--- config.mk ---
export PLATFORM = ihp-sg13g2
export DESIGN_NAME = apb_master_arb
export DESIGN_NICKNAME = d
export VERILOG_FILES = /design/src/rtl/apb_arb_pkg.sv /design/src/rtl/rr_arbiter.sv /design/src/rtl/apb_master_arb.sv
export SDC_FILE = /design/constraint.sdc
export NUM_CORES = 1
export LEC_CHECK = 0
export ABC_AREA = 0
export BUFFER_PORTS_ARGS = -buffer_cell sg13g2_buf_2
export CAP_MARGIN = 10
export CORE_MARGIN = 20
export CORE_UTILIZATION = 30
export DETAILED_ROUTE_END_ITERATION = 6
export PLACE_DENSITY_LB_ADDON = 0.2
export SLEW_MARGIN = 20
export SYNTH_ARGS = -nofsm -noshare
export SYNTH_HDL_FRONTEND = slang
export SYNTH_SLANG_ARGS = --single-unit
--- constraint.sdc ---
create_clock -name pclk -period 1.23 [get_ports pclk]
set_clock_uncertainty 0.05 [all_clocks]
set_input_delay 0.1845 -clock pclk [delete_from_list [all_inputs] [get_ports pclk]]
set_output_delay 0.1845 -clock pclk [all_outputs]
set_load 0.005 [all_outputs]
--- src/rtl/apb_arb_pkg.sv ---
// Shared types and defaults for the round-robin APB master (apb_master_arb).
package apb_arb_pkg;

    localparam int APB_ADDR_W_DEF = 32;
    localparam int APB_DATA_W_DEF = 32;

    typedef enum logic [1:0] {
        ST_IDLE   = 2'd0,
        ST_SETUP  = 2'd1,
        ST_ACCESS = 2'd2
    } apb_state_e;

    typedef struct packed {
        logic                      write;
        logic [APB_ADDR_W_DEF-1:0] addr;
        logic [APB_DATA_W_DEF-1:0] wdata;
    } apb_cmd_t;

endpackage

--- src/rtl/rr_arbiter.sv ---
// Combinational round-robin picker: first active request after last_grant, with wrap-around.
module rr_arbiter #(
    parameter int NUM_REQ = 2,
    parameter int IDX_W   = (NUM_REQ > 1) ? $clog2(NUM_REQ) : 1
) (
    input  logic [NUM_REQ-1:0] req,
    input  logic [IDX_W-1:0]   last_grant,
    output logic [NUM_REQ-1:0] grant,
    output logic [IDX_W-1:0]   idx,
    output logic               any
);

    logic [IDX_W-1:0] cand_s;
    logic             hit_s;

    // Scan from the slot after last_grant; the first hit wins and masks all later ones.
    always_comb begin
        grant  = {NUM_REQ{1'b0}};
        idx    = {IDX_W{1'b0}};
        any    = 1'b0;
        cand_s = {IDX_W{1'b0}};
        hit_s  = 1'b0;
        for (int k = 1; k <= NUM_REQ; k++) begin
            cand_s        = IDX_W'((int'(last_grant) + k) % NUM_REQ);
            hit_s         = !any && req[cand_s];
            grant[cand_s] = hit_s;
            idx           = hit_s ? cand_s : idx;
            any           = any | hit_s;
        end
    end

endmodule

--- src/rtl/apb_master_arb.sv ---
// Round-robin APB master: NUM_REQ valid/ready command ports serialised onto one APB bus.
// Optional macro APB_TIMEOUT_EN aborts an ACCESS phase after TIMEOUT_CYC wait cycles.
module apb_master_arb
    import apb_arb_pkg::*;
#(
    parameter int NUM_REQ     = 2,
    parameter int ADDR_W      = APB_ADDR_W_DEF,
    parameter int DATA_W      = APB_DATA_W_DEF,
    parameter int TIMEOUT_CYC = 255
) (
    input  logic                      pclk,
    input  logic                      presetn,
    input  logic [NUM_REQ-1:0]        req_valid,
    output logic [NUM_REQ-1:0]        req_ready,
    input  logic [NUM_REQ-1:0]        req_write,
    input  logic [NUM_REQ*ADDR_W-1:0] req_addr,
    input  logic [NUM_REQ*DATA_W-1:0] req_wdata,
    output logic [NUM_REQ-1:0]        rsp_valid,
    output logic [DATA_W-1:0]         rsp_rdata,
    output logic                      rsp_slverr,
    output logic [ADDR_W-1:0]         paddr,
    output logic                      psel,
    output logic                      penable,
    output logic                      pwrite,
    output logic [DATA_W-1:0]         pwdata,
    input  logic [DATA_W-1:0]         prdata,
    input  logic                      pready,
    input  logic                      pslverr
);

    localparam int IDX_W = (NUM_REQ > 1) ? $clog2(NUM_REQ) : 1;

    localparam logic [1:0] S_IDLE   = ST_IDLE;
    localparam logic [1:0] S_SETUP  = ST_SETUP;
    localparam logic [1:0] S_ACCESS = ST_ACCESS;

    typedef struct packed {
        logic              write;
        logic [ADDR_W-1:0] addr;
        logic [DATA_W-1:0] wdata;
    } cmd_t;

    logic [1:0]         state_r;
    logic [IDX_W-1:0]   last_grant_r;
    logic [IDX_W-1:0]   grant_idx_r;
    cmd_t               cmd_r;
    logic               psel_r;
    logic               penable_r;
    logic [NUM_REQ-1:0] rsp_valid_r;
    logic [DATA_W-1:0]  rsp_rdata_r;
    logic               rsp_slverr_r;

    logic [NUM_REQ-1:0] grant_s;
    logic [IDX_W-1:0]   win_idx_s;
    logic               any_s;
    logic               to_hit_s;

    rr_arbiter #(
        .NUM_REQ (NUM_REQ),
        .IDX_W   (IDX_W)
    ) u_rr_arbiter (
        .req        (req_valid),
        .last_grant (last_grant_r),
        .grant      (grant_s),
        .idx        (win_idx_s),
        .any        (any_s)
    );

    assign req_ready = (state_r == S_IDLE) ? grant_s : {NUM_REQ{1'b0}};

`ifdef APB_TIMEOUT_EN
    localparam int TO_W = $clog2(TIMEOUT_CYC + 1);
    logic [TO_W-1:0] to_cnt_r;

    // Counts ACCESS cycles; a low pready on the limit cycle aborts, a high one completes normally.
    assign to_hit_s = (state_r == S_ACCESS) && !pready && (to_cnt_r == TO_W'(TIMEOUT_CYC - 1));

    // ACCESS-phase cycle counter, cleared whenever the FSM is elsewhere.
    always_ff @(posedge pclk or negedge presetn) begin
        if (!presetn) begin
            to_cnt_r <= {TO_W{1'b0}};
        end else if (state_r == S_ACCESS) begin
            to_cnt_r <= to_cnt_r + TO_W'(1);
        end else begin
            to_cnt_r <= {TO_W{1'b0}};
        end
    end
`else
    assign to_hit_s = 1'b0;
`endif

    // Transfer FSM: accept in IDLE, one SETUP cycle, ACCESS until pready (or abort).
    always_ff @(posedge pclk or negedge presetn) begin
        if (!presetn) begin
            state_r      <= S_IDLE;
            last_grant_r <= IDX_W'(NUM_REQ - 1);
            grant_idx_r  <= {IDX_W{1'b0}};
            cmd_r        <= '0;
            psel_r       <= 1'b0;
            penable_r    <= 1'b0;
            rsp_valid_r  <= {NUM_REQ{1'b0}};
            rsp_rdata_r  <= {DATA_W{1'b0}};
            rsp_slverr_r <= 1'b0;
        end else begin
            rsp_valid_r <= {NUM_REQ{1'b0}};
            case (state_r)
                S_IDLE: begin
                    if (any_s) begin
                        cmd_r.write  <= req_write[win_idx_s];
                        cmd_r.addr   <= req_addr[win_idx_s*ADDR_W +: ADDR_W];
                        cmd_r.wdata  <= req_wdata[win_idx_s*DATA_W +: DATA_W];
                        grant_idx_r  <= win_idx_s;
                        last_grant_r <= win_idx_s;
                        psel_r       <= 1'b1;
                        state_r      <= S_SETUP;
                    end
                end
                S_SETUP: begin
                    penable_r <= 1'b1;
                    state_r   <= S_ACCESS;
                end
                S_ACCESS: begin
                    if (pready || to_hit_s) begin
                        psel_r                   <= 1'b0;
                        penable_r                <= 1'b0;
                        cmd_r                    <= '0;
                        rsp_valid_r[grant_idx_r] <= 1'b1;
                        rsp_rdata_r              <= (pready && !cmd_r.write) ? prdata : {DATA_W{1'b0}};
                        rsp_slverr_r             <= pready ? pslverr : 1'b1;
                        state_r                  <= S_IDLE;
                    end
                end
                default: begin
                    psel_r    <= 1'b0;
                    penable_r <= 1'b0;
                    state_r   <= S_IDLE;
                end
            endcase
        end
    end

    assign paddr      = cmd_r.addr;
    assign pwrite     = cmd_r.write;
    assign pwdata     = cmd_r.wdata;
    assign psel       = psel_r;
    assign penable    = penable_r;
    assign rsp_valid  = rsp_valid_r;
    assign rsp_rdata  = rsp_rdata_r;
    assign rsp_slverr = rsp_slverr_r;

endmodule
Word level (Yosys, flattened, before mapping)
Cells that the tools add are included.
{"block": "totals", "rom_bits": 0, "n_memories": 0, "word_cells": 74, "latchBits": 0, "in_bits": 168, "ramBits": 0, "register_bits": 106, "output_inout_bits": 104}
{"block": "classes", "shifts": 2, "muxes": 29, "magnitude_cmp": 7, "add_sub_neg": 2, "n_reduce_logical": 15, "eq_ne": 4, "multipliers": 0, "n_div": 0, "bitwise_logic": 4}
{"op": "two-way mux 65 bit", "n": 2}
{"op": "one-hot mux 65 bit (2 select lines)", "n": 1}
{"op": "variable part select 64 x 7 -> 32 bit", "n": 2}
{"op": "two-way mux 32 bit", "n": 1}
{"op": "two-way mux 1 bit", "n": 13}
{"op": "two-way mux 2 bit", "n": 5}
{"op": "< comparator 1 x 2 -> 1 bit (second input constant)", "n": 4}
{"op": "AND reduction 2 bit", "n": 4}
{"op": "one-hot mux 1 bit (3 select lines)", "n": 2}
{"op": "one-hot mux 2 bit (3 select lines)", "n": 1}
{"op": "AND reduction 3 bit", "n": 2}
{"op": "logical AND 1 bit", "n": 5}
{"op": "inequality test 2 bit (second input constant)", "n": 2}
{"op": "demux 1 bit (select 1 bit)", "n": 3}
{"op": "greater-or-equal comparator 1 bit (second input constant)", "n": 3}
{"op": "adder 1 bit (second input constant)", "n": 2}
{"op": "AND 2 bit", "n": 1}
{"op": "bitwise mux 2 bit", "n": 1}
{"op": "== test 2 x 1 -> 1 bit (second input constant)", "n": 1}
{"op": "== test 2 bit (second input constant)", "n": 1}
{"op": "logical NOT 1 bit", "n": 2}
{"op": "logical NOT 2 bit", "n": 1}
{"op": "inverter 1 bit", "n": 2}
{"op": "nonzero test 2 bit", "n": 1}
{"op": "bitwise OR 1 bit", "n": 1}

Depth between registers and ports, before layout
Gate-level depths: netlist of run 1.
{"block": "depth", "ltp_word": 10, "ltp_mapped": 7, "ltp_nobuf": 4}

Modules after synthesis
Synthesis of run 1 repeated with hierarchy kept, for this count alone.
{"block": "hier_totals", "hier_cells": 537, "area_unflattened_um2": 9797.7}
{"module": "apb_master_arb", "seq_area_each_um2": 5192.8, "area_each_um2": 9748.7, "n_inst": 1, "cells_each": 531}
{"module": "rr_arbiter", "seq_area_each_um2": 0.0, "area_each_um2": 49.0, "n_inst": 1, "cells_each": 6}

Worst setup path before layout of run 1
No wires, ideal clock.
{"block": "synth_path", "path_type": "input-to-reg", "from": "in req_valid[0]", "to": "reg cmd_r, in the netlist paddr[0]", "setup_slack_ns": 0.236, "required_ns": 1.061, "stages": 7, "path_buffers": 3, "setup_ns": 0.119, "arrival_ns": 0.825, "path_cell_list": "inv_1 o21ai_1 buf_2 buf_8 buf_8 mux2_1 a21o_1"}
{"block": "synth_via", "elab_chain_cells": 8, "elab_cells_between_ends": 14, "cone_classes": "1 x eq/ne; 1 x shift; 8 x mux; 1 x bitwise; 3 x reduce/logical"}
{"element": "start: declaration", "line_no": "apb_master_arb.sv:13", "text": "input logic [NUM_REQ-1:0] req_valid,"}
{"element": "two-way mux 1 bit (implied by the code) (2 in series)", "line_no": "rr_arbiter.sv:25", "text": "hit_s = !any && req[cand_s];"}
{"element": "logical NOT 1 bit", "line_no": "rr_arbiter.sv:25"}
{"element": "logical AND 1 bit", "line_no": "rr_arbiter.sv:25"}
{"element": "two-way mux 1 bit", "line_no": "rr_arbiter.sv:27", "text": "idx = hit_s ? cand_s : idx;"}
{"element": "variable part select 64 x 7 -> 32 bit", "line_no": "apb_master_arb.sv:110", "text": "cmd_r.addr <= req_addr[win_idx_s*ADDR_W +: ADDR_W];"}
{"element": "two-way mux 65 bit", "line_no": "apb_master_arb.sv:108", "text": "if (any_s) begin"}
{"element": "one-hot mux 65 bit (2 select lines)", "line_no": "apb_master_arb.sv:106", "text": "case (state_r)"}
{"element": "end: declaration", "line_no": "apb_master_arb.sv:46", "text": "cmd_t cmd_r;"}
Several ways; a longest one is shown, not always the timed one. The select of a mux whose other input is x is not followed.
A chain may end at the register's enable or synchronous reset.

Worst setup path in the final report of run 1
{"block": "layout_path", "from": "reg last_grant_r", "to": "out req_ready[1]"}
{"block": "layout_via", "elab_chain_cells": 8, "elab_cells_between_ends": 21, "cone_classes": "2 x add/sub; 4 x order compare; 10 x mux; 1 x bitwise; 4 x reduce/logical"}
{"element": "start: declaration", "line_no": "apb_master_arb.sv:44", "text": "logic [IDX_W-1:0] last_grant_r;"}
{"element": "start signal: assignment", "line_no": "apb_master_arb.sv:96", "text": "last_grant_r <= IDX_W'(NUM_REQ - 1);"}
{"element": "start signal: assignment", "line_no": "apb_master_arb.sv:113", "text": "last_grant_r <= win_idx_s;"}
{"element": "adder 1 bit", "line_no": "rr_arbiter.sv:24", "text": "cand_s = IDX_W'((int'(last_grant) + k) % NUM_REQ);"}
{"element": "< comparator 1 x 2 -> 1 bit (implied by the code) or greater-or-equal comparator 1 bit (tied branches)", "line_no": "rr_arbiter.sv:26", "text": "grant[cand_s] = hit_s;"}
{"element": "logical AND 1 bit (implied by the code)", "line_no": "rr_arbiter.sv:26"}
{"element": "two-way mux 1 bit (implied by the code)", "line_no": "rr_arbiter.sv:26"}
{"element": "demux 1 bit (select 1 bit)", "line_no": "rr_arbiter.sv:26"}
{"element": "AND 2 bit (no line)"}
{"element": "bitwise mux 2 bit (*)", "line_no": "rr_arbiter.sv:26"}
{"element": "two-way mux 2 bit (*)", "line_no": "apb_master_arb.sv:69", "text": "assign req_ready = (state_r == S_IDLE) ? grant_s : {NUM_REQ{1'b0}};"}
{"element": "end: declaration", "line_no": "apb_master_arb.sv:14", "text": "output logic [NUM_REQ-1:0] req_ready,"}
Mark *: on every way between the ends. The rest lies on a longest branch, timed or not. The select of a mux whose other input is x is not followed.

==> impl_metrics.toml, run 1 <==
[run]
max_cap_violations = 0

[drt]
wire_per_inst_microns = 31.00
drc_errors = 0
finalWirelength_microns = 25640
dr_total_vias = 4463
drt_iter0_drc = 123
postRouteAntennaNets = 0
drt_pre_antenna_iters = 4
viasPerCell = 5.397

[timing]
fmax_mhz = 854.1
max_slew_margin = 0.9060
tightest_slew_ns = 0.2357
hold_viol = 0
drv_fanout = 1
rsz0062_at_grt = "yes"
post-route-min-period_ns = 1.171
finalSetupViolCount = 0
finalCritPeriodShare = 0.9519
maxSlewViolCount = 0

[cts]
clock_latency_ns = 0.30
clk_pin_slew_ns = 0.03
clockRootBuffer = "buf_8"
htreeDepth = 4
clock_sinks = 106
cts_tree = "done"
cts_buffer_depth = 2
numCtsBuffers = 17

[synthesis]
synth_nets = 629
ys_seq_elements = 106
ys_top_cells_by_area = "dfrbpq_1 56%, mux2_1 13%, a21o_1 8.9%"
synth.cell_area_sq_mm = 0.009313
syn_avg_cell_area_sq_um = 20.20
synth_top_area_share = 0.5576
synth_cell_types = 19
syn-instance-count = 461
synth_top_area_cell = "dfrbpq_1"
synth_warnings = 1
ys_seq_area_frac = 0.5576

[status]
violations = "fanout limit"
status = "finished, violations left"

[worst_setup_path]
critical_path_class = "reg -> out"
start_kind = "flip-flop"
cp.arrival_ns = 0.94
worstPathRequired_ns = 1.00
cp_max_fo = 4
endpoint_kind = "primary output"
worst-r2r-setup-slack_ns = 0.07

[cells_and_area]
final_common_cell = "buf_2"
fin_nets = 991
drive_gt1_frac = 0.4015
area_growth_pct = 44.69
final_util = 0.4509
final_cell_mix = "285 x buf_2, 103 x dfrbpq_1, 67 x nor2b_1, 66 x mux2_1, 65 x a21o_1"
num-fill-cells = 1805
insertedDiodeCount = 0

[power_and_ir_drop]
p_total_mw = 14.88
leakage_nw = 1128
ir_worst_vdd_uv = 10170
p_per_area_mw_per_mm2 = 1104

[grt]
track_usage = 0.07276
globalRoutemetal3Util = 0.1207
grt.overflow.total = 0
use_metal4 = 0
grt-busiest-layer = "Metal2"
grt_max_degree = 17
antenna_found_initial = 0
grt_pass1_wl_microns = 38110
grt_pass1_vias = 5029
gr-usage-metal2 = 0.1762

[die]
taps = 0
core_area_sq_mm = 0.02988
dieHeight_microns = 216.2
initial_utilization = 0.3117
die-area_sq_mm = 0.04674
io_pins = 272
die_w_microns = 216.2
fp-row-count = 45

[place]
io_buffers = 271
place_congestion = 0.6113
dpl.hpwl_microns = 20870

[hold_path]
hold_path.class = "in -> reg"
==> where the power goes <==
group          total, mW  switching, mW  internal (mW)
Clock               2.98           1.02           1.96
Combinational       4.67           1.94           2.73
Sequential          7.23          0.485           6.74
Total               14.9           3.45           11.4
==> final timing paths <==
| kind | from | to | cells past startpoint |
|---|---|---|---|
| max | last_grant_r$_DFFE_PN1P_ | req_ready[1] | 5 |
| min | prdata[2] | rsp_rdata[2]$_DFFE_PN0P_ | 3 |
| max reg2reg | state_r[1]$_DFFE_PN0P_ | pwdata[4]$_DFFE_PN0P_ | 6 |
| min reg2reg | rsp_rdata[14]$_DFFE_PN0P_ | rsp_rdata[14]$_DFFE_PN0P_ | 2 |
| max in group asynchronous | presetn | paddr[14]$_DFFE_PN0P_ | 3 |
| min in group asynchronous | presetn | pwdata[12]$_DFFE_PN0P_ | 2 |
==> stage by stage <==
step | setup WS, ns | instances | area [sq um] | TNS, ns | hold WS, ns
final | 0.05921 | 827 | 13480 | 0 | 0.01931
after global routing | -0.03473 | 827 | 13480 | -0.03473 | 0.001606
after CTS | 0.002769 | 823 | 13350 | 0 | 0.0001228
after detailed placement | 0.004633 | 775 | 12170 | 0 | 0.2267
after global placement | 0.01101 | 775 | 12170 | 0 | 0.2214
after floorplan | 0.2357 | 461 | 9313 | 0 | 0.1945
==> flip-flops by register name (all words and copies together), names as in the netlist <==
register and cells:
grant_idx_r 1, last_grant_r 1, paddr 32, penable 1, psel 1, pwdata 32, pwrite 1, rsp_rdata 32
rsp_slverr 1, rsp_valid 2, state_r 2
==> cell type report <==
class,instances,area [sq um],share of cell area
inverter,5,27.22,0.002020
clock inverter,6,32.66,0.002424
clock buffer,17,749.3,0.05561
timing repair buffer,378,3818,0.2833
sequential,106,5198,0.3858
multi-input combinational,315,3651,0.2709
==> Yosys cell counts <==
cell type  count
a21o_1        65
a21oi_1        1
and3_1         1
buf_1          7
buf_2         14
buf_4          6
buf_8          8
dfrbpq_1     106
inv_1          5
mux2_1        66
nand2_1       33
nand2b_1      33
nor2_1         3
nor2_2         1
nor2b_1       67
nor3_1         1
nor3_2         1
o21ai_1       41
or2_1          2
==> metal layers <==
metal	up-vias	wire (microns)
Metal2	2073	13790
Metal3	27	11750
Metal1	2363	-
Metal4	0	109
Metal5	-	0
==> critical path, cell delays in order (launching register included) <==
cell,delay [ns]
dfrbpq_2,0.19
o21ai_1,0.15
buf_8,0.12
buf_16,0.07
nor2_2,0.03
buf_2,0.08
==> what timing repair did <==
action                                  4_1_cts  5_1_grt
endpoints found under the setup margin        2       60
pin swaps                                     2        1
endpoints found under the hold margin        22        2
setup buffers                                 4        5
hold buffers                                 22        2
resized for setup                             5       12
==> kinds of logic (layout without fill, tap and decap cells) <==
| group | after synthesis | in the layout | share of synthesized area |
|---|---|---|---|
| DFF | 106 | 106 | 0.5576 |
| AOI/OAI and AO/OA | 107 | 107 | 0.1296 |
| muxes | 66 | 66 | 0.1286 |
| buffers and inverters | 40 | 406 | 0.05163 |
| and+or+nand+nor | 142 | 142 | 0.1327 |
(Power assumes the default switching activity.)
==> run 2, diff against run 1 <==
ABC_CLOCK_PERIOD_IN_PS = 1230   (was unset)
BUFFER_PORTS_ARGS = unset   (was -buffer_cell sg13g2_buf_2)
DONT_BUFFER_PORTS = 1   (was unset)
SLEW_MARGIN = unset   (was 20)
==> run 2 against run 1 <==
Compared with the run above:
- the flow finishes with violations (hold timing, fanout limit, setup timing)
- register-to-register slack got worse by 0.07 ns
- design area fell by 17%
- core utilization decreased by 7.4 points
==> impl_metrics.toml, run 2 (synthesis results as in run 1) <==
[place]
pre_cts_slack_ns = -0.2693
io_buffers = 0
place_congestion = 0.6209
dpl.hpwl_microns = 18220

[power_and_ir_drop]
p_total_mw = 13.95
ir_worst_vdd_uv = 11080
leakage_nw = 1254
p_per_area_mw_per_mm2 = 1240

[timing]
max_slew_margin = 0.9196
fmax_mhz = 811.7
hold_viol = 49
tns_ns = -0.001972
rsz0062_at_grt = "yes"
post-route-min-period_ns = 1.232
finalHoldWorstSlack_ns = -0.03702
drv_fanout = 1
setup_ws_ns = -0.001972
finalSetupViolCount = 1
maxSlewViolCount = 0
finalCritPeriodShare = 1.002
tightest_slew_ns = 0.2017

[die]
core_area_sq_mm = 0.02988
dieHeight_microns = 216.2
initial_utilization = 0.3117
die-area_sq_mm = 0.04674
taps = 0
io_pins = 272
die_w_microns = 216.2
fp-row-count = 45

[worst_setup_path]
cp.arrival_ns = 1.36
critical_path_class = "reg -> reg"
cp_max_fo = 8
start_kind = "flip-flop"
worstPathRequired_ns = 1.36
endpoint_kind = "flip-flop"

[cells_and_area]
final_cell_mix = "103 x dfrbpq_1, 67 x nor2b_1, 66 x mux2_1, 65 x a21o_1, 46 x buf_1"
area_growth_pct = 20.79
drive_gt1_frac = 0.09786
final_common_cell = "dfrbpq_1"
num-fill-cells = 1832
final_util = 0.3764
fin_nets = 726
insertedDiodeCount = 0

[drt]
viasPerCell = 6.523
wl_metal3_microns = 10920
postRouteAntennaNets = 0
drc_errors = 0
highest_layer = "Metal4"
finalWirelength_microns = 23570
wire_per_inst_microns = 41.93
drt_pre_antenna_iters = 4
drt_iter0_drc = 138
route.metal4.wl_microns = 206
drt-metal2-wl_microns = 12440
dr_total_vias = 3666

[cts]
clockRootBuffer = "buf_8"
cts_tree = "done"
htreeDepth = 4
cts_buffer_depth = 2
clock_sinks = 106
clk_pin_slew_ns = 0.03
numCtsBuffers = 17
clock_latency_ns = 0.30

[status]
violations = "hold timing, fanout limit, setup timing"
status = "finished, violations left"

[grt]
grt_pass1_wl_microns = 34220
track_usage = 0.06719
grt_pass1_vias = 3862
grt_max_degree = 107
grt.overflow.total = 0
antenna_found_initial = 0

[hold_path]
hold_path.class = "in -> async"

[run]
max_cap_violations = 0
## run 2: cell types whose count changed in the layout (fill, tap and decap cells not counted), sizes merged
cell / delta
buf: -277
dlygate4sd3: +12
## run 2: power breakdown
part           total [mW]  switching [mW]  internal, mW
clock                2.99            1.03          1.96
sequential           7.57           0.826          6.75
combinational        3.39            1.35          2.04
## run 2: routing by layer
metal / vias up / global-route usage
Metal2: 1777 / 0.1649
Metal4: 0 / 0
Metal3: 43 / 0.1097
Metal5: - / 0
Metal1: 1846 / -
## run 2: final timing paths
check,start,endpoint,slack (ns),cells past startpoint
worst max register to register,last_grant_r$_DFFE_PN1P_,pwdata[28]$_DFFE_PN0P_,-0.002,10
min in group pclk,req_valid[1],last_grant_r$_DFFE_PN1P_,0.02,3
worst min-delay path,presetn,rsp_rdata[5]$_DFFE_PN0P_,-0.04,0
worst max-delay path,last_grant_r$_DFFE_PN1P_,pwdata[28]$_DFFE_PN0P_,-0.002,10
max in group asynchronous,presetn,rsp_rdata[10]$_DFFE_PN0P_,0.78,1
worst min register to register,grant_idx_r$_DFFE_PN0P_,rsp_valid[0]$_DFF_PN0_,0.25,1
## run 2: layout make-up
class	count	area [sq um]	share of cell area
flip-flops and latches	106	5198	0.4621
multi-input cells	315	3652	0.3247
repair buffers	113	1589	0.1413
clock buffers	17	749.3	0.06661
clock inverters	6	32.66	0.002903
inverters	5	27.22	0.002419
## run 2: repair_timing
action                                  in CTS  in global routing
endpoints found under the setup margin      58                 58
setup buffers                                9                 11
gates resized for setup                     10                  8
hold endpoints to repair                    36                  1
hold buffers                                35                  1
pin swaps                                    5                  9
## run 2: critical path, cell delays in order, from the launching register on
cell and delay, ns:
dfrbpq_2 0.19, o21ai_1 0.08, buf_2 0.10, buf_8 0.08, buf_16 0.07, buf_16 0.06
buf_16 0.06, buf_16 0.07, buf_16 0.07, mux2_1 0.17, a21o_1 0.11
## run 2: stage by stage
step,hold WS [ns],instances,cell area (sq um)
4_1_cts,0.0001552,550,11080
3_5_place_dp,0.2363,483,9611
6_report,-0.03702,562,11250
2_1_floorplan,0.1945,461,9313
3_3_place_gp,0.2398,480,9589
5_1_grt,0.009919,562,11250
